This run uses the IHP SG13G2 PDK with a modified .lib file. The gates' delay, capacitance and power values were changed, so the results differ from those of the original IHP SG13G2. The other PDK files (.lef, .gds, wire RC) are unchanged.

### config.mk
export PLATFORM = ihp-sg13g2
export DESIGN_NAME = ddr5_phy_crc_rd_ctrl
export DESIGN_NICKNAME = d
export VERILOG_FILES = /design/src/rtl/ddr5_phy_crc_pkg.sv /design/src/rtl/ddr5_phy_crc_alert_stretch.sv /design/src/rtl/ddr5_phy_crc_rd_ctrl.sv
export SDC_FILE = /design/constraint.sdc
export NUM_CORES = 1
export LEC_CHECK = 0
export BUFFER_PORTS_ARGS = -buffer_cell sg13g2_buf_2
export CORE_MARGIN = 20
export CORE_UTILIZATION = 25
export DETAILED_ROUTE_END_ITERATION = 8
export GPL_ROUTABILITY_DRIVEN = 0
export GPL_TIMING_DRIVEN = 0
export HOLD_SLACK_MARGIN = 0.03
export LIB_FILES = /design/modified/sg13g2_stdcell_typ_1p20V_25C.lib
export SETUP_SLACK_MARGIN = 0.15
export SLEW_MARGIN = 10
export SYNTH_ARGS = -nofsm -noshare
export SYNTH_HDL_FRONTEND = slang
export SYNTH_SLANG_ARGS = --single-unit
### constraint.sdc
create_clock -name clk_i -period 1.8 [get_ports clk_i]
set_input_delay 0.18 -clock clk_i [delete_from_list [all_inputs] [get_ports clk_i]]
set_output_delay 0.18 -clock clk_i [all_outputs]
set_load 0.01 [all_outputs]
### src/rtl/ddr5_phy_crc_pkg.sv
// ddr5_phy_crc_pkg: shared FSM state type and sizing constants for the read-CRC sequencer.
package ddr5_phy_crc_pkg;
  typedef enum logic [1:0] {IDLE, DATA, CRC} state_t;
  localparam int BEAT_W = 4;
  localparam int DEF_DATA_BEATS = 8;
  localparam int DEF_ALERT_W = 4;
endpackage

### src/rtl/ddr5_phy_crc_alert_stretch.sv
// ddr5_phy_crc_alert_stretch: load/reload down-counter that holds the active-low alert for pALERT_W cycles.
module ddr5_phy_crc_alert_stretch #(
  parameter int pALERT_W = 4
) (
  input  logic clk_i,
  input  logic rst_n_i,
  input  logic load_i,
  output logic alert_n_o
);
  localparam int CW = $clog2(pALERT_W + 1);
  logic [CW-1:0] cnt;
  // a reload while already low restarts the full width, so back-to-back errors extend the pulse
  always_ff @(posedge clk_i or negedge rst_n_i)
    if (!rst_n_i) cnt <= '0;
    else if (load_i) cnt <= CW'(pALERT_W);
    else if (cnt != '0) cnt <= cnt - 1'b1;
  assign alert_n_o = (cnt == '0);
endmodule

### src/rtl/ddr5_phy_crc_rd_ctrl.sv
// ddr5_phy_crc_rd_ctrl: read-burst CRC sequencer driving generator/checker strobes, alert, error counting.
// Define DDR5_CRC_ERR_LOG_EN to add the first-failing-burst id log.
module ddr5_phy_crc_rd_ctrl
  import ddr5_phy_crc_pkg::*;
#(
  parameter int pDATA_BEATS = DEF_DATA_BEATS,
  parameter int pALERT_W    = DEF_ALERT_W,
  parameter int pCNT_W      = 16
) (
  input  logic              clk_i,
  input  logic              rst_n_i,
  input  logic              cfg_crc_en_i,
  input  logic              burst_start_i,
  input  logic              crc_match_i,
  input  logic              clr_i,
  output logic              crc_clr_o,
  output logic              crc_gen_en_o,
  output logic              crc_cmp_o,
  output logic              dfi_alert_n_o,
  output logic              busy_o,
  output logic [pCNT_W-1:0] err_cnt_o,
  output logic              proto_err_o
`ifdef DDR5_CRC_ERR_LOG_EN
  ,
  output logic [pCNT_W-1:0] err_first_id_o,
  output logic              err_first_vld_o
`endif
);
  state_t state, state_nxt;
  logic [BEAT_W-1:0] beat_cnt, beat_nxt;
  logic start_acc, last_beat, mismatch;
  always_comb begin
    start_acc = burst_start_i & cfg_crc_en_i & (state != DATA);
    last_beat = (beat_cnt == BEAT_W'(pDATA_BEATS - 1));
    state_nxt = start_acc ? DATA : (state == DATA) ? (last_beat ? CRC : DATA) : IDLE;
    beat_nxt  = start_acc ? BEAT_W'(1) : (state == DATA) ? beat_cnt + 1'b1 : '0;
    mismatch  = (state == CRC) & ~crc_match_i;
  end
  always_ff @(posedge clk_i or negedge rst_n_i)
    if (!rst_n_i) begin
      state    <= IDLE;
      beat_cnt <= '0;
    end else begin
      state    <= state_nxt;
      beat_cnt <= beat_nxt;
    end
  // beat 0 is the start cycle itself, so strobes and busy include the accepted start combinationally
  assign crc_clr_o    = start_acc;
  assign crc_gen_en_o = start_acc | (state == DATA);
  assign crc_cmp_o    = (state == CRC);
  assign busy_o       = start_acc | (state != IDLE);
  always_ff @(posedge clk_i or negedge rst_n_i)
    if (!rst_n_i) begin
      err_cnt_o   <= '0;
      proto_err_o <= 1'b0;
    end else if (clr_i) begin
      err_cnt_o   <= '0;
      proto_err_o <= 1'b0;
    end else begin
      if (mismatch && !(&err_cnt_o)) err_cnt_o <= err_cnt_o + 1'b1;
      if (state == DATA && burst_start_i) proto_err_o <= 1'b1;
    end
  ddr5_phy_crc_alert_stretch #(.pALERT_W(pALERT_W)) u_alert (
    .clk_i    (clk_i),
    .rst_n_i  (rst_n_i),
    .load_i   (mismatch),
    .alert_n_o(dfi_alert_n_o)
  );
`ifdef DDR5_CRC_ERR_LOG_EN
  logic [pCNT_W-1:0] burst_id;
  // burst_id advances at the accepted start, so during a burst it holds that burst's 1-based id
  always_ff @(posedge clk_i or negedge rst_n_i)
    if (!rst_n_i) begin
      burst_id        <= '0;
      err_first_id_o  <= '0;
      err_first_vld_o <= 1'b0;
    end else begin
      if (start_acc) burst_id <= burst_id + 1'b1;
      if (clr_i) begin
        err_first_id_o  <= '0;
        err_first_vld_o <= 1'b0;
      end else if (mismatch && !err_first_vld_o) begin
        err_first_id_o  <= burst_id;
        err_first_vld_o <= 1'b1;
      end
    end
`endif
endmodule

### ihp-sg13g2_excerpts/config.mk
# From ihp-sg13g2/config.mk (excerpt)
# The design's config.mk overrides what is set with ?=.
export DONT_USE_CELLS += \
sg13g2_lgcp_1 \
sg13g2_sighold \
sg13g2_slgcp_1 \
sg13g2_dfrbp_2
export MIN_ROUTING_LAYER    ?= Metal2
export MAX_ROUTING_LAYER    ?= Metal5
### ihp-sg13g2_excerpts/tech.lef
# From ihp-sg13g2/lef/sg13g2_tech.lef (excerpt)
LAYER Metal1
  TYPE ROUTING ;
  DIRECTION HORIZONTAL ;
  PITCH 0.42 ;
  WIDTH 0.16 ;
END Metal1
LAYER Metal2
  TYPE ROUTING ;
  DIRECTION VERTICAL ;
  PITCH 0.48 ;
  WIDTH 0.20 ;
END Metal2
LAYER Metal3
  TYPE ROUTING ;
  DIRECTION HORIZONTAL ;
  PITCH 0.42 ;
  WIDTH 0.20 ;
END Metal3
LAYER Metal4
  TYPE ROUTING ;
  DIRECTION VERTICAL ;
  PITCH 0.48 ;
  WIDTH 0.20 ;
END Metal4
LAYER Metal5
  TYPE ROUTING ;
  DIRECTION HORIZONTAL ;
  PITCH 0.42 ;
  WIDTH 0.20 ;
END Metal5
# From ihp-sg13g2/lef/sg13g2_stdcell.lef (excerpt)
SITE CoreSite
  CLASS CORE ;
  SIZE 0.48 BY 3.78 ;
END CoreSite
### ihp-sg13g2_excerpts/setRC.tcl
# From ihp-sg13g2/setRC.tcl (excerpt)
# Resistance in kohm and capacitance in pF, per um of wire. Final timing uses extracted values instead.
set_layer_rc -layer Metal2 -resistance 2.53519E-03 -capacitance 1.69121E-04
set_layer_rc -layer Metal3 -resistance 1.54329E-03 -capacitance 1.82832E-04
set_layer_rc -layer Metal4 -resistance 6.31424E-04 -capacitance 1.66454E-04
set_layer_rc -layer Metal5 -resistance 6.84051E-04 -capacitance 8.57431E-05
set_wire_rc -signal -resistance 2.07259E-03 -capacitance 1.73072E-04
set_wire_rc -clock -resistance 2.48603E-03 -capacitance 1.44812E-04
### ihp-sg13g2_excerpts/modified/cells.lib
/* modified .lib (not the original values) */
/* Excerpt of the modified library that the flow read. It holds, for a selection of cell families,
   the type with the most instances after synthesis of the first run. Some cells of the worst setup
   path after synthesis of the first run are included. Delay tables are given for some arcs of that
   path, cut to the rows and columns near its slews and loads. Where several tables fit an arc's
   edges, the slowest sets its delay; tables that set no delay on this path are left out. Further
   tables are examples, with their first few index points only. Everything else is left out. */
/* /design/modified/sg13g2_stdcell_typ_1p20V_25C.lib (modified) */
library (sg13g2_stdcell_typ_1p20V_25C) {
  delay_model : table_lookup;
  capacitive_load_unit (1,pf);
  leakage_power_unit : "1pW";
  time_unit : "1ns";
  voltage_unit : "1V";
  input_threshold_pct_fall : 50;
  input_threshold_pct_rise : 50;
  nom_voltage : 1.2;
  output_threshold_pct_fall : 50;
  output_threshold_pct_rise : 50;
  slew_lower_threshold_pct_fall : 20;
  slew_lower_threshold_pct_rise : 20;
  slew_upper_threshold_pct_fall : 80;
  slew_upper_threshold_pct_rise : 80;
  power_lut_template (POWER_7x7ds1) {
    variable_1 : input_transition_time;
    variable_2 : total_output_net_capacitance;
  }
  lu_table_template (TIMING_DELAY_7x7ds1) {
    variable_1 : input_net_transition;
    variable_2 : total_output_net_capacitance;
  }
  power_lut_template (passive_POWER_7x1ds1) {
    variable_1 : input_transition_time;
  }
  cell (sg13g2_a21oi_1) {
    area : 9.072;
    cell_leakage_power : 105.319;
    pin (Y) {
      direction : "output";
      function : "!((A1*A2)+B1)";
      max_capacitance : 0.3;
      timing () {
        related_pin : "A1";
        timing_sense : negative_unate;
        timing_type : combinational;
        cell_rise (TIMING_DELAY_7x7ds1) {
          index_1 ("0.0186, 0.0966, 0.174");
          index_2 ("0.001, 0.0234");
          values ( \
            "0.050663, 0.192999", \
            "0.0784596, 0.228055", \
            "0.0936755, 0.257528" \
          );
        }
      }
    }
    pin (A1) {
      direction : "input";
      capacitance : 0.00325503;
    }
    pin (A2) {
      direction : "input";
      capacitance : 0.00329345;
    }
    pin (B1) {
      direction : "input";
      capacitance : 0.00310855;
    }
  }
  cell (sg13g2_and4_1) {
    area : 14.5152;
    cell_leakage_power : 116.97;
    pin (X) {
      direction : "output";
      function : "(A*B*C*D)";
      max_capacitance : 0.3;
      timing () {
        related_pin : "B";
        timing_sense : positive_unate;
        timing_type : combinational;
        cell_rise (TIMING_DELAY_7x7ds1) {
          index_1 ("0.0186, 0.0966");
          index_2 ("0.001, 0.0234");
          values ( \
            "0.144169, 0.238201", \
            "0.177462, 0.271816" \
          );
        }
      }
    }
    pin (A) {
      direction : "input";
      capacitance : 0.0020143;
    }
    pin (B) {
      direction : "input";
      capacitance : 0.00212142;
    }
    pin (C) {
      direction : "input";
      capacitance : 0.00211751;
    }
    pin (D) {
      direction : "input";
      capacitance : 0.00212428;
    }
  }
  cell (sg13g2_buf_1) {
    area : 7.2576;
    cell_leakage_power : 136.793;
    pin (X) {
      direction : "output";
      function : "A";
      max_capacitance : 0.3;
    }
    pin (A) {
      direction : "input";
      capacitance : 0.00217285;
    }
  }
  cell (sg13g2_buf_2) {
    area : 9.072;
    pin (X) {
      direction : "output";
      function : "A";
      max_capacitance : 0.6;
      timing () {
        related_pin : "A";
        timing_sense : positive_unate;
        timing_type : combinational;
        cell_rise (TIMING_DELAY_7x7ds1) {
          index_1 ("0.0186, 0.0966");
          index_2 ("0.001, 0.0468");
          values ( \
            "0.0622358, 0.140084", \
            "0.103794, 0.182843" \
          );
        }
      }
    }
    pin (A) {
      direction : "input";
      capacitance : 0.00251449;
    }
  }
  cell (sg13g2_dfrbpq_1) {
    area : 48.9888;
    cell_leakage_power : 617.724;
    pin (Q) {
      direction : "output";
      function : "IQ";
      max_capacitance : 0.3;
      timing () {
        related_pin : "CLK";
        timing_sense : non_unate;
        timing_type : rising_edge;
        cell_rise (TIMING_DELAY_7x7ds1) {
          index_1 ("0.0186, 0.0966, 0.174");
          index_2 ("0.001, 0.0234");
          values ( \
            "0.128176, 0.181676", \
            "0.158984, 0.212956", \
            "0.180033, 0.233905" \
          );
        }
      }
    }
    pin (CLK) {
      direction : "input";
      capacitance : 0.00307434;
      internal_power () {
        rise_power (passive_POWER_7x1ds1) {
          index_1 ("0.0186, 0.0966, 0.174");
          values ( \
            "0.00905838, 0.00874161, 0.00876326" \
          );
        }
      }
    }
    pin (D) {
      direction : "input";
      capacitance : 0.00157578;
    }
    pin (RESET_B) {
      direction : "input";
      capacitance : 0.00564619;
    }
    ff (IQ,IQN) {
      clear : "RESET_B'";
      clocked_on : "CLK";
      next_state : "D";
    }
  }
  cell (sg13g2_inv_1) {
    area : 5.4432;
    cell_leakage_power : 60.4831;
    pin (Y) {
      direction : "output";
      function : "!(A)";
      max_capacitance : 0.3;
      timing () {
        related_pin : "A";
        timing_sense : negative_unate;
        timing_type : combinational;
        cell_rise (TIMING_DELAY_7x7ds1) {
          index_1 ("0.0186, 0.0966");
          index_2 ("0.001, 0.0234, 0.039");
          values ( \
            "0.0287906, 0.118856, 0.179392", \
            "0.0557668, 0.178331, 0.241279" \
          );
        }
      }
    }
    pin (A) {
      direction : "input";
      capacitance : 0.00286745;
    }
  }
  cell (sg13g2_mux2_1) {
    area : 18.144;
    cell_leakage_power : 270.973;
    pin (X) {
      direction : "output";
      function : "(!S*A0)+(S*A1)";
      max_capacitance : 0.3;
      timing () {
        related_pin : "S";
        timing_sense : negative_unate;
        timing_type : combinational;
        when : "(A0 * !A1)";
        cell_fall (TIMING_DELAY_7x7ds1) {
          index_1 ("0.0966, 0.174, 0.3294, 0.6408");
          index_2 ("0.001, 0.0234, 0.039");
          values ( \
            "0.21327, 0.295116, 0.340065", \
            "0.23965, 0.32135, 0.366483", \
            "0.27749, 0.359306, 0.404316", \
            "0.332837, 0.414683, 0.459811" \
          );
        }
      }
    }
    pin (A0) {
      direction : "input";
      capacitance : 0.00344788;
    }
    pin (A1) {
      direction : "input";
      capacitance : 0.00357692;
    }
    pin (S) {
      direction : "input";
      capacitance : 0.00626238;
    }
  }
  cell (sg13g2_nand2_1) {
    area : 7.2576;
    cell_leakage_power : 58.4968;
    pin (Y) {
      direction : "output";
      function : "!(A*B)";
      max_capacitance : 0.3;
      internal_power () {
        related_pin : "B";
        rise_power (POWER_7x7ds1) {
          index_1 ("0.0186, 0.0966");
          index_2 ("0.001, 0.0234");
          values ( \
            "0.00184142, 0.0019807", \
            "0.00169741, 0.0018522" \
          );
        }
      }
    }
    pin (A) {
      direction : "input";
      capacitance : 0.00242418;
    }
    pin (B) {
      direction : "input";
      capacitance : 0.00250162;
    }
  }
  cell (sg13g2_nand4_1) {
    area : 10.8864;
    pin (Y) {
      direction : "output";
      function : "!(A*B*C*D)";
      max_capacitance : 0.3;
      timing () {
        related_pin : "D";
        timing_sense : negative_unate;
        timing_type : combinational;
        cell_fall (TIMING_DELAY_7x7ds1) {
          index_1 ("0.0186, 0.0966, 0.174");
          index_2 ("0.001, 0.0234");
          values ( \
            "0.108673, 0.341766", \
            "0.14252, 0.37988", \
            "0.165715, 0.410601" \
          );
        }
      }
    }
    pin (A) {
      direction : "input";
      capacitance : 0.00241167;
    }
    pin (B) {
      direction : "input";
      capacitance : 0.00252869;
    }
    pin (C) {
      direction : "input";
      capacitance : 0.00254442;
    }
    pin (D) {
      direction : "input";
      capacitance : 0.00251945;
    }
  }
  cell (sg13g2_nor2_1) {
    area : 7.2576;
    cell_leakage_power : 60.5342;
    pin (Y) {
      direction : "output";
      function : "!(A+B)";
      max_capacitance : 0.3;
      internal_power () {
        related_pin : "B";
        rise_power (POWER_7x7ds1) {
          index_1 ("0.0186, 0.0966");
          index_2 ("0.001, 0.0234");
          values ( \
            "0.00266232, 0.00316028", \
            "0.00256289, 0.00285839" \
          );
        }
      }
    }
    pin (A) {
      direction : "input";
      capacitance : 0.00264539;
    }
    pin (B) {
      direction : "input";
      capacitance : 0.00253958;
    }
  }
  cell (sg13g2_nor4_1) {
    area : 10.8864;
    pin (Y) {
      direction : "output";
      function : "!(A+B+C+D)";
      max_capacitance : 0.3;
      timing () {
        related_pin : "A";
        timing_sense : negative_unate;
        timing_type : combinational;
        cell_rise (TIMING_DELAY_7x7ds1) {
          index_1 ("0.0186, 0.0966, 0.174");
          index_2 ("0.001, 0.0234");
          values ( \
            "0.117029, 0.386428", \
            "0.142573, 0.41276", \
            "0.159592, 0.432262" \
          );
        }
      }
    }
    pin (A) {
      direction : "input";
      capacitance : 0.00259847;
    }
    pin (B) {
      direction : "input";
      capacitance : 0.00261261;
    }
    pin (C) {
      direction : "input";
      capacitance : 0.00258593;
    }
    pin (D) {
      direction : "input";
      capacitance : 0.00246435;
    }
  }
  cell (sg13g2_o21ai_1) {
    area : 9.072;
    cell_leakage_power : 89.9144;
    pin (Y) {
      direction : "output";
      function : "!((A1+A2)*B1)";
      max_capacitance : 0.3;
      timing () {
        related_pin : "A1";
        timing_sense : negative_unate;
        timing_type : combinational;
        cell_rise (TIMING_DELAY_7x7ds1) {
          index_1 ("0.0186, 0.0966, 0.174");
          index_2 ("0.001, 0.0234, 0.039");
          values ( \
            "0.05481, 0.183374, 0.271407", \
            "0.0781856, 0.209946, 0.298211", \
            "0.0933849, 0.232687, 0.321275" \
          );
        }
      }
    }
    pin (A1) {
      direction : "input";
      capacitance : 0.00323669;
    }
    pin (A2) {
      direction : "input";
      capacitance : 0.00320698;
    }
    pin (B1) {
      direction : "input";
      capacitance : 0.00308124;
    }
  }
  cell (sg13g2_or4_1) {
    area : 14.5152;
    cell_leakage_power : 140.243;
    pin (X) {
      direction : "output";
      function : "(A+B+C+D)";
      max_capacitance : 0.3;
      timing () {
        related_pin : "A";
        timing_sense : positive_unate;
        timing_type : combinational;
        cell_rise (TIMING_DELAY_7x7ds1) {
          index_1 ("0.0186, 0.0966");
          index_2 ("0.001, 0.0234");
          values ( \
            "0.0992985, 0.201671", \
            "0.162626, 0.264773" \
          );
        }
      }
    }
    pin (A) {
      direction : "input";
      capacitance : 0.00235494;
    }
    pin (B) {
      direction : "input";
      capacitance : 0.00227241;
    }
    pin (C) {
      direction : "input";
      capacitance : 0.00224259;
    }
    pin (D) {
      direction : "input";
      capacitance : 0.00216788;
    }
  }
  cell (sg13g2_xor2_1) {
    area : 14.5152;
    cell_leakage_power : 271.681;
    pin (X) {
      direction : "output";
      function : "(A^B)";
      max_capacitance : 0.3;
      timing () {
        related_pin : "A";
        timing_sense : non_unate;
        timing_type : combinational;
        cell_rise (TIMING_DELAY_7x7ds1) {
          index_1 ("0.0186, 0.0966");
          index_2 ("0.001, 0.0234, 0.039");
          values ( \
            "0.0499173, 0.162067, 0.238878", \
            "0.0742387, 0.190202, 0.267263" \
          );
        }
      }
    }
    pin (A) {
      direction : "input";
      capacitance : 0.00666451;
    }
    pin (B) {
      direction : "input";
      capacitance : 0.00595731;
    }
  }
}
# results with the modified .lib
======== Word-level counts from Yosys, hierarchy flattened ========
Index checks and enable logic that the tools add are counted.
word-level totals
  output and inout bits ................... 22
  register bits ........................... 26
  bits of input ports ..................... 6
  logic and storage cells ................. 39
cells by class
  add/sub/neg operators ................... 3
  mux-type cells .......................... 11
  eq/ne operators ......................... 4
  reductions and logical operators ........ 10
  bitwise gates (word level) .............. 6
operators by type and width
  cell                                                   count
  2-to-1 mux 16 bit                                      2
  adder 16 x 1 -> 16 bit, second input constant          1
  AND reduction 16 bit                                   1
  2-to-1 mux 4 bit                                       2
  nonzero test 2 bit                                     4
  2-to-1 mux 2 bit                                       3
  2-to-1 mux 3 bit                                       2
  adder 4 x 1 -> 4 bit, second input constant            1
  equality test 4 x 3 -> 1 bit, second input constant    1
  bitwise AND 1 bit                                      3
  logical NOT 3 bit                                      1
  nonzero test 3 bit                                     1
  subtractor 3 x 1 -> 3 bit, second input constant       1
  equality test 2 x 1 -> 1 bit, second input constant    1
  equality test 2 bit, second input constant             1
  logical AND 1 bit                                      2
  2-to-1 mux 1 bit                                       2
  inequality test 2 x 1 -> 1 bit, second input constant  1
  bitwise OR 1 bit                                       2
  logical NOT 1 bit                                      1
  NOT 1 bit                                              1

======== Depth between registers and ports, before layout ========
Gate-level depths: netlist of the first run.
  word-level depth ........................ 5
  gate-level depth with buffers ........... 6
  depth with buffers taken out ............ 5

======== Hierarchy ========
From an unflattened synthesis of the first run, not the netlist that was laid out.
unflattened totals
  cells, all modules ...................... 145
  area, all modules ....................... 2447.6 µm²
by module, submodules not included
  module                      times used  sequential area each (µm²)  cells each  area each (µm²)
  ddr5_phy_crc_rd_ctrl        1           1126.7                      134         2222.6
  ddr5_phy_crc_alert_stretch  1           147.0                       11          225.0

======== Worst setup path after synthesis of the first run ========
No wires, ideal clock.
  path type ............................... reg2reg
  start ................................... reg err_cnt_o[1]
  end ..................................... reg err_cnt_o[12]
  setup slack ............................. 543 ps
  cell stages (with the launch flop) ...... 7
  setup time .............................. 102 ps
  buffers on the path ..................... 2
  required time ........................... 1698 ps
  period minus slack after synthesis ...... 1257 ps
  data arrival time ....................... 1154 ps
  cell sequence ........................... dfrbpq_1 -> and4_1 -> buf_2 -> nand4_1 -> buf_4 -> nor4_1 -> mux2_1
on the way
  word-level cells in the longest chain between the ends .. 4
  elaborated cells between the ends (all ways) .. 7
  those cells by class .................... 1 x add/sub; 2 x mux; 4 x reduce/logical
ends and longest elaborated chain
  item                                                            line                        RTL
  start: declaration                                              ddr5_phy_crc_rd_ctrl.sv:21  output logic [pCNT_W-1:0] err_cnt_o,
  start signal: assignment                                        ddr5_phy_crc_rd_ctrl.sv:60  if (mismatch && !(&err_cnt_o)) err_cnt_o <= err_cnt_o + 1'b1;
  branches (longest 4 deep; another with adder 16 x 1 -> 16 bit)  -
Several ways; the timed one is not identified. The select of a mux whose other input is x is not followed.
A chain may end at the register's enable or synchronous reset.

======== Final worst setup path of the first run ========
Same ends and word-level chain as after synthesis.

======== The excerpt's cells in the synthesized netlist of the first run ========
cells by type
  cell              count  total area (µm²)
  dfrbpq_1          26     1273.7
  nor2_1            20     145.2
  nand2_1           15     108.9
  a21oi_1           10     90.7
  inv_1             10     54.4
  o21ai_1           7      63.5
  nand4_1           6      65.3
  nor4_1            5      54.4
  mux2_1            4      72.6
  and4_1            3      43.5
  buf_1             3      21.8
  xor2_1            2      29.0
  or4_1             1      14.5
  buf_2             1      9.1
  other types (15)  35     362.9
  all cells         148    2409.5

======== Slew, load and delay along the worst setup path after synthesis of the first run ========
No wires, ideal clock.
start of the path
  path type ............................... reg2reg
  launch clock arrival .................... 0.0000 ns
arcs
  cell      arc       edge in and out  slew at the input (ns)  fanout  load capacitance (pF)  cell delay (ns)
  dfrbpq_1  CLK to Q  rise to rise     0.0000                  6       0.0217                 0.1702
  and4_1    B to X    rise to rise     0.0793                  1       0.0026                 0.1766
  buf_2     A to X    rise to rise     0.0426                  6       0.0148                 0.0986
  nand4_1   D to Y    rise to fall     0.0474                  1       0.0034                 0.1463
  buf_4     A to X    fall to fall     0.1076                  7       0.0202                 0.1298
  nor4_1    A to Y    fall to rise     0.0370                  1       0.0063                 0.1871
  mux2_1    S to X    rise to fall     0.1894                  1       0.0016                 0.2455
end of the path
  data arrival time ....................... 1.1542 ns
  required time ........................... 1.6977 ns
  setup slack ............................. 0.5435 ns

# results with the modified .lib
==> flow_summary.ini, run 1 <==
[min_path]
holdPathEnd = proto_err_o
whs_path_depth = 3
hp-start = burst_start_i
hp-class = in2reg

[synthesis]
ys_top_cells_by_area = dfrbpq_1, nor2_1, nand2_1, a21oi_1, nor3_1
yosys_warnings = 1
ys_ff_latch = 26
syn_avg_cell_area_um2 = 16.28
syn-num-nets = 154
syn_inst = 148
ys_seq_area_share_pct = 52.86
synth_cell_type_count = 29
synth.largest_area_cell = dfrbpq_1
synth_top_area_share_pct = 52.86
synth_area_um2 = 2410
synthFlopType = dfrbpq_1

[clocking]
clkTransAtPathRegs_ps = 50
root_buffer = buf_4
cts_setup_buffers = 0
cts_tree = done
htreeDepth = 2
cts_hold_buf = 0
clock_sinks = 26
clockBufferDepth = 2
cts_resized = 0
clock_latency_ps = 220
numCtsBuffers = 5

[drt]
first_iter_violations = 44
final_antenna_net_count = 0
drc = 0
drt-wirelength-per-cell_um = 24.45
via_per_inst = 6.107
totalWireLength_um = 4573
firstDrtPassIters = 4
vias = 1142

[pwr]
total_power_uw = 1142
p_per_area_nw_per_um2 = 412.1
leakagePower_uw = 0.5739
peakVddDrop_mv = 2.305

[floorplanning]
chipHeight_um = 138.2
die_area_um2 = 19090
die_x_um = 138.2
start_util_pct = 26.04
well_tap_count = 0
coreArea_um2 = 9253
ios = 28
rows = 25

[cells_and_area]
drive_gt1_share_pct = 20.32
layout_commonest_cell = buf_2
num-nets-final = 193
seq_area_um2 = 1274
fillers = 626
fin_area_um2 = 2772
final_cell_mix = buf_2, dfrbpq_1, nor2_1
n_antenna_cell = 0
synthToLayoutAreaGrowth_pct = 15.06
multi_input_area_um2 = 1022

[timing]
tightestPinTransition_ps = 448.6
drv_fanout = 0
min_period_ps = 1390
setup_viol = 0
slew_viol_final = 0
hold_viol = 0
fmax_mhz = 719.3
timing.setup.tns_ps = 0
finalCritPeriodShare_pct = 77.24
fin_skew_ps = 4.835
rsz0062_at_grt = false
slew-limit-headroom_pct = 82.11

[setup_path]
cp_data_required_time_ps = 1920
r2r-end = err_cnt_o[12]
crit_path_start_kind = flip-flop
ff2ff_setup_slack_ps = 410
r2r_cells = 6
crit_arrival_ps = 1510
crit_start = err_cnt_o[1]
setup.worst_path.class = reg2reg
worstPathMaxFanout = 7
end_kind = flip-flop
r2r-start = err_cnt_o[1]

[placed_design]
placed_cell_area_um2 = 2689
io_buffers = 26
hpwl_um = 3617

[grt]
grt_usage_pct = 3.408
grt_pass1_wl_um = 7286
grt_pass1_vias = 1145
antenna_found_initial = 0
grt.overflow.total = 0
grt_max_degree = 9

[run]
max-cap-violations = 0

[run_status]
outcome = finished, final reports clean
==> how the worst max path moves through the flow <==
stage | slack (ps) | cells past startpoint | endpoint
after global placement | 450 | 6 | err_cnt_o[12]
after CTS | 420 | 6 | err_cnt_o[12]
after global routing | 280 | 4 | err_cnt_o[1]
after detailed placement | 440 | 6 | err_cnt_o[12]
final | 410 | 6 | err_cnt_o[12]
after floorplan | 540 | 6 | err_cnt_o[12]
==> final cells by class <==
cell class | instances | area share [%]
buffer | 5 | 1.636
clock buffer | 5 | 2.618
clock inverter | 2 | 0.3927
inverter | 12 | 2.487
multi-input combinational | 105 | 36.85
sequential | 26 | 45.94
timing repair buffer | 32 | 10.08
==> state kept, by name, summed over array words and instances (netlist names) <==
| register | cells |
|---|---|
| u_alert.cnt | 3 |
| proto_err_o | 1 |
| state | 2 |
| beat_cnt | 4 |
| err_cnt_o | 16 |
==> cell usage after synthesis (2+ instances only) <==
library cell,count
dfrbpq_1,26
nor2_1,20
nand2_1,15
a21oi_1,10
inv_1,10
nor3_1,10
nand3_1,7
o21ai_1,7
nand4_1,6
nor4_1,5
mux2_1,4
nor2b_1,4
and4_1,3
buf_1,3
and2_1,2
inv_2,2
xor2_1,2
==> metal layers <==
metal   global-route usage [%]  wire length (um)
Metal5                       0                 0
Metal4                       0                31
Metal3                   5.890              2116
Metal2                   7.982              2425
==> metrics by stage <==
stage,std cells,util (%),hold slack (ps),setup slack (ps)
2_1_floorplan,148,-,215.5,543.5
3_3_place_gp,174,28.59,225.6,452.4
3_5_place_dp,180,29.06,233.8,436.9
4_1_cts,187,29.96,161.8,423.3
5_1_grt,187,29.96,174.5,278.3
6_report,187,29.96,160.4,409.7
==> kinds of logic after synthesis <==
kind of cell | after synthesis | share of synthesized area [%]
xor+xnor | 3 | 1.807
simple gates | 80 | 30.57
compound gates | 18 | 7.003
buf+inv | 17 | 4.744
mux | 4 | 3.012
flops | 26 | 52.86
==> power by group <==
group | internal (uW) | switching, uW | total [uW]
registers | 711 | 29.1 | 740
clock network | 121 | 126 | 248
logic | 75.5 | 78.7 | 154
==> critical path, cell delays in order, from the launching register on <==
cell and delay, ps:
dfrbpq_1 190, and4_1 180, buf_2 120, nand4_1 170, buf_4 150, nor4_1 220
mux2_1 260
No activity file was read; power rests on OpenSTA's default activity.
==> run 2, diff against run 1 <==
==> constraint.sdc (replaced) <==
create_clock -name clk_i -period 1.3 [get_ports clk_i]
set_input_delay 0.13 -clock clk_i [delete_from_list [all_inputs] [get_ports clk_i]]
set_output_delay 0.13 -clock clk_i [all_outputs]
set_load 0.01 [all_outputs]
# results with the modified .lib
==> flow_summary.ini, run 2 (same netlist as run 1, synthesis figures left out) <==
[run_status]
outcome = finished, final reports clean

[timing]
fin_skew_ps = 6.666
hold_viol = 0
drv_fanout = 0
tightestPinTransition_ps = 291.8
rsz0062_at_grt = true
min_period_ps = 1232
finalCritPeriodShare_pct = 94.81
slew-limit-headroom_pct = 88.36
timing.setup.tns_ps = 0
setup_viol = 0
slew_viol_final = 0
fmax_mhz = 811.4

[grt]
grt.overflow.total = 0
grt_pass1_vias = 1217
grt_pass1_wl_um = 7668
grt_max_degree = 9
grt_usage_pct = 3.654
antenna_found_initial = 0

[floorplanning]
die_area_um2 = 19090
coreArea_um2 = 9253
ios = 28
chipHeight_um = 138.2
die_x_um = 138.2
start_util_pct = 26.04
rows = 25
well_tap_count = 0

[setup_path]
path_cells = and4_1 -> buf_2 -> nand4_1 -> buf_4 -> nor4_2 -> mux2_1
slowest_delay_ps = 250
cp_data_required_time_ps = 1440
setup.worst_path.class = reg2reg
end_kind = flip-flop
crit_arrival_ps = 1370
critPathTopFamily = simple AND/OR/NAND/NOR gates
worstPathMaxFanout = 6
cp.depth = 6
cpMaxStageDelayCell = mux2_1
r2r_cells = 6
critPathBufInv = 2
crit_path_start_kind = flip-flop

[placed_design]
hpwl_um = 3664
io_buffers = 26
placedCellCount = 180

[drt]
first_iter_violations = 60
firstDrtPassIters = 4
totalWireLength_um = 5225
via_per_inst = 5.730
drt-wirelength-per-cell_um = 24.30
vias = 1232
drc = 0
final_antenna_net_count = 0

[clocking]
cts_tree = done
root_buffer = buf_4
clock_latency_ps = 230
clock_sinks = 26
cts_hold_buf = 0
clockBufferDepth = 2
clkTransAtPathRegs_ps = 60
htreeDepth = 2
numCtsBuffers = 5

[cells_and_area]
synthToLayoutAreaGrowth_pct = 27.18
largest_register_ffs = 16
multi_input_area_um2 = 1065
fillers = 631
seq_area_um2 = 1286
max_flop_register = err_cnt_o
n_antenna_cell = 0
num-nets-final = 220
final_cell_mix = buf_1, buf_2, nor2_1
final_cell_count_no_fill = 215
layout_commonest_cell = buf_1
reg_top3 = err_cnt_o (16), beat_cnt (4), u_alert.cnt (3)
drive_gt1_share_pct = 25.58

[run]
max-cap-violations = 0

[pwr]
total_power_uw = 1616
peakVddDrop_mv = 3.079
p_per_area_nw_per_um2 = 527.2
leakagePower_uw = 0.5439

[min_path]
hp-class = in2reg
whs_path_depth = 3
run 2: cell types whose count changed in the layout (fill, tap and decap cells not counted), sizes merged:
cell / change
buf: +28
run 2: path summary, 6_finish.rpt:
check                               start              to  slack (ps)
max                          err_cnt_o[2]    err_cnt_o[9]          70
min                         burst_start_i     proto_err_o         100
max reg2reg                  err_cnt_o[2]    err_cnt_o[9]          70
min reg2reg                u_alert.cnt[0]  u_alert.cnt[0]         240
max in group asynchronous         rst_n_i     proto_err_o         640
min in group asynchronous         rst_n_i    err_cnt_o[2]         280
run 2: stage by stage:
stage	area [um2]	setup slack [ps]	utilization [%]	hold slack [ps]
final	3065	67.53	33.12	102.1
after global routing	3065	5.324	33.12	121.1
after CTS	2889	74.51	31.22	109.8
after detailed placement	2716	-54.37	29.35	232.5
after global placement	2673	-60.89	28.88	225.1
after floorplan	2437	143.7	-	209.5
run 2: per-layer routing:
layer   GRT usage, %  wire [um]  vias to the layer above
Metal1             -          -                      666
Metal2         9.413       2986                      550
Metal3         5.671       2180                       16
Metal4             0         59                        0
Metal5             0          0                        -
run 2: cell type report:
| type | count | area share, % |
|---|---|---|
| inverters | 12 | 2.368 |
| flip-flops and latches | 26 | 41.98 |
| multi-input cells | 105 | 34.75 |
| plain buffers | 5 | 2.013 |
| clock inverters | 2 | 0.3552 |
| clock buffers | 6 | 2.605 |
| repair buffers | 59 | 15.93 |
run 2: report_power, final:
part / total [uW] / internal, uW / switching [uW]
clock network: 373 / 178 / 195
registers: 1020 / 984 / 40.5
logic: 217 / 107 / 111
run 2: repair_timing:
item	in CTS	in global routing
cloned	0	0
gates resized for setup	3	9
setup endpoints to repair	12	13
setup buffers	10	17
pin swaps	3	13
run 2: worst min-delay path, cell delays in order:
cell and delay, ps:
buf_2 70, a21oi_1 80, nor2_1 30
==> run 3, diff against run 2 <==
--- a/config.mk
+++ b/config.mk
@@ -9,10 +9,10 @@
 export CORE_MARGIN = 20
 export CORE_UTILIZATION = 25
 export DETAILED_ROUTE_END_ITERATION = 8
-export GPL_ROUTABILITY_DRIVEN = 0
 export GPL_TIMING_DRIVEN = 0
 export HOLD_SLACK_MARGIN = 0.03
 export LIB_FILES = /design/modified/sg13g2_stdcell_typ_1p20V_25C.lib
+export RECOVER_POWER = 50
 export SETUP_SLACK_MARGIN = 0.15
 export SLEW_MARGIN = 10
 export SYNTH_ARGS = -nofsm -noshare
# results with the modified .lib
==> flow_summary.ini, run 3 (same netlist as run 1, synthesis figures left out) <==
[run_status]
outcome = finished, final reports clean

[cells_and_area]
fillers = 636
reg_top3 = err_cnt_o (16), beat_cnt (4), u_alert.cnt (3)
multi_input_area_um2 = 1065
final_cell_mix = buf_1, nor2_1, dfrbpq_1
max_flop_register = err_cnt_o
layout_commonest_cell = buf_1
synthToLayoutAreaGrowth_pct = 26.28
drive_gt1_share_pct = 20.00
largest_register_ffs = 16
final_cell_count_no_fill = 215
n_antenna_cell = 0
num-nets-final = 220
utilization_pct = 32.88
seq_area_um2 = 1285

[pwr]
seqPwrFrac_pct = 63.5
leakagePower_uw = 0.5437
netSwitchingFraction_pct = 21.40
total_power_uw = 1613
p_switching_uw = 345.3
peakVddDrop_mv = 3.080
p_comb_share_pct = 13.4
p_int_uw = 1267
p_clk_share_pct = 23.1
p_per_area_nw_per_um2 = 530.2

[drt]
metal3WireLength_um = 2181
metal2_length_um = 2982
final_antenna_net_count = 0
drt-wirelength-per-cell_um = 24.30
via_per_inst = 5.758
totalWireLength_um = 5224
firstDrtPassIters = 4
routed-wl-metal4_um = 60
first_iter_violations = 60
drc = 0
vias = 1238

[placed_design]
hpwl_um = 3664
place_congestion = 0.4835
io_buffers = 26
placedCellCount = 180

[timing]
setup_viol = 0
fmax_mhz = 819.3
hold_ws_ps = 102.3
tightestPinTransition_ps = 285.3
rsz0062_at_grt = true
drv_fanout = 0
slew-limit-headroom_pct = 88.62
finalCritPeriodShare_pct = 93.89
hold_viol = 0
fin_skew_ps = 6.453
timing.setup.tns_ps = 0
min_period_ps = 1221
slew_viol_final = 0

[min_path]
holdPathEnd = proto_err_o
whs_path_depth = 3
hp-class = in2reg
hp-start = burst_start_i

[clocking]
clock_sinks = 26
htreeDepth = 2
cts_tree = done
clock_latency_ps = 230
root_buffer = buf_4
numCtsBuffers = 5
clockBufferDepth = 2
clkTransAtPathRegs_ps = 60

[grt]
grt_max_degree = 9
antenna_found_initial = 0
grt_pass1_wl_um = 7668
grt_usage_pct = 3.654
grt.overflow.total = 0
grt_pass1_vias = 1217

[setup_path]
end_kind = flip-flop
crit_arrival_ps = 1360
path_cells = and4_1 -> buf_2 -> nand4_1 -> buf_4 -> nor4_2 -> mux2_1
r2r_cells = 6
r2r-start = err_cnt_o[2]
ff2ff_setup_slack_ps = 80
r2r-end = err_cnt_o[9]
cpMaxStageDelayCell = mux2_1
setup.worst_path.class = reg2reg
crit_path_start_kind = flip-flop
worstPathMaxFanout = 6
slowest_delay_ps = 250
cp_data_required_time_ps = 1440

[floorplanning]
well_tap_count = 0
rows = 25
die_area_um2 = 19090
start_util_pct = 26.04
die_x_um = 138.2
chipHeight_um = 138.2
ios = 28
coreArea_um2 = 9253

[run]
max-cap-violations = 0
[run 3: cell types whose count changed in the layout (fill, tap and decap cells not counted)]
cell,change
buf_2,-11
dfrbpq_2,-1
buf_1,+11
dfrbpq_1,+1
[run 3: final cells by class]
class | instances | area share [%]
timing repair buffer | 59 | 15.38
clock inverter | 2 | 0.3578
multi-input combinational | 105 | 35.00
inverter | 12 | 2.385
sequential | 26 | 42.22
clock buffer | 6 | 2.624
buffer | 5 | 2.027
[run 3: worst max-delay path, delay by kind of cell (launching register included)]
family                 cells  cell delay, ps
buffers and inverters      2             240
flip-flops                 1             160
multiplexers               1             250
AND/OR/NAND/NOR            3             470
[run 3: how the worst max path moves through the flow]
stage            startpoint            end  slack (ps)  cells after the start
3_5_place_dp   err_cnt_o[7]   err_cnt_o[1]         -50                      4
4_1_cts        err_cnt_o[2]   err_cnt_o[9]          70                      6
6_report       err_cnt_o[2]   err_cnt_o[9]          80                      6
3_3_place_gp   err_cnt_o[7]   err_cnt_o[1]         -60                      4
2_1_floorplan  err_cnt_o[2]  err_cnt_o[11]         140                      6
5_1_grt        err_cnt_o[2]   err_cnt_o[9]           5                      6
[run 3: timing repair]
item,4_1_cts,5_1_grt
gates resized for setup,3,9
endpoints found under the hold margin,0,0
pin swaps,3,13
setup endpoints to repair,12,13
setup buffers,10,17
hold buffers,0,0
[run 3: metal layers]
metal | up-vias | share of wire [%] | track usage (%)
Metal5 | - | 0 | 0
Metal4 | 0 | 1.1 | 0
Metal2 | 556 | 57 | 9.413
Metal3 | 17 | 42 | 5.671
Metal1 | 665 | - | -
[run 3: power by group through the flow]
stage          registers, uW  clock network, uW  logic (uW)
2_1_floorplan           1030                  0         135
3_3_place_gp            1040                  0         212
3_5_place_dp            1040                  0         220
4_1_cts                 1020                378         224
5_1_grt                 1030                408         247
6_report                1020                373         216
[run 3: per-stage QoR]
| step | instance area, um2 | worst slack, ps |
|---|---|---|
| 3_5_place_dp | 2716 | -54.37 |
| 4_1_cts | 2889 | 74.51 |
| 5_1_grt | 3043 | 5.319 |
| 6_report | 3043 | 79.48 |
| 3_3_place_gp | 2673 | -60.89 |
| 2_1_floorplan | 2437 | 143.7 |
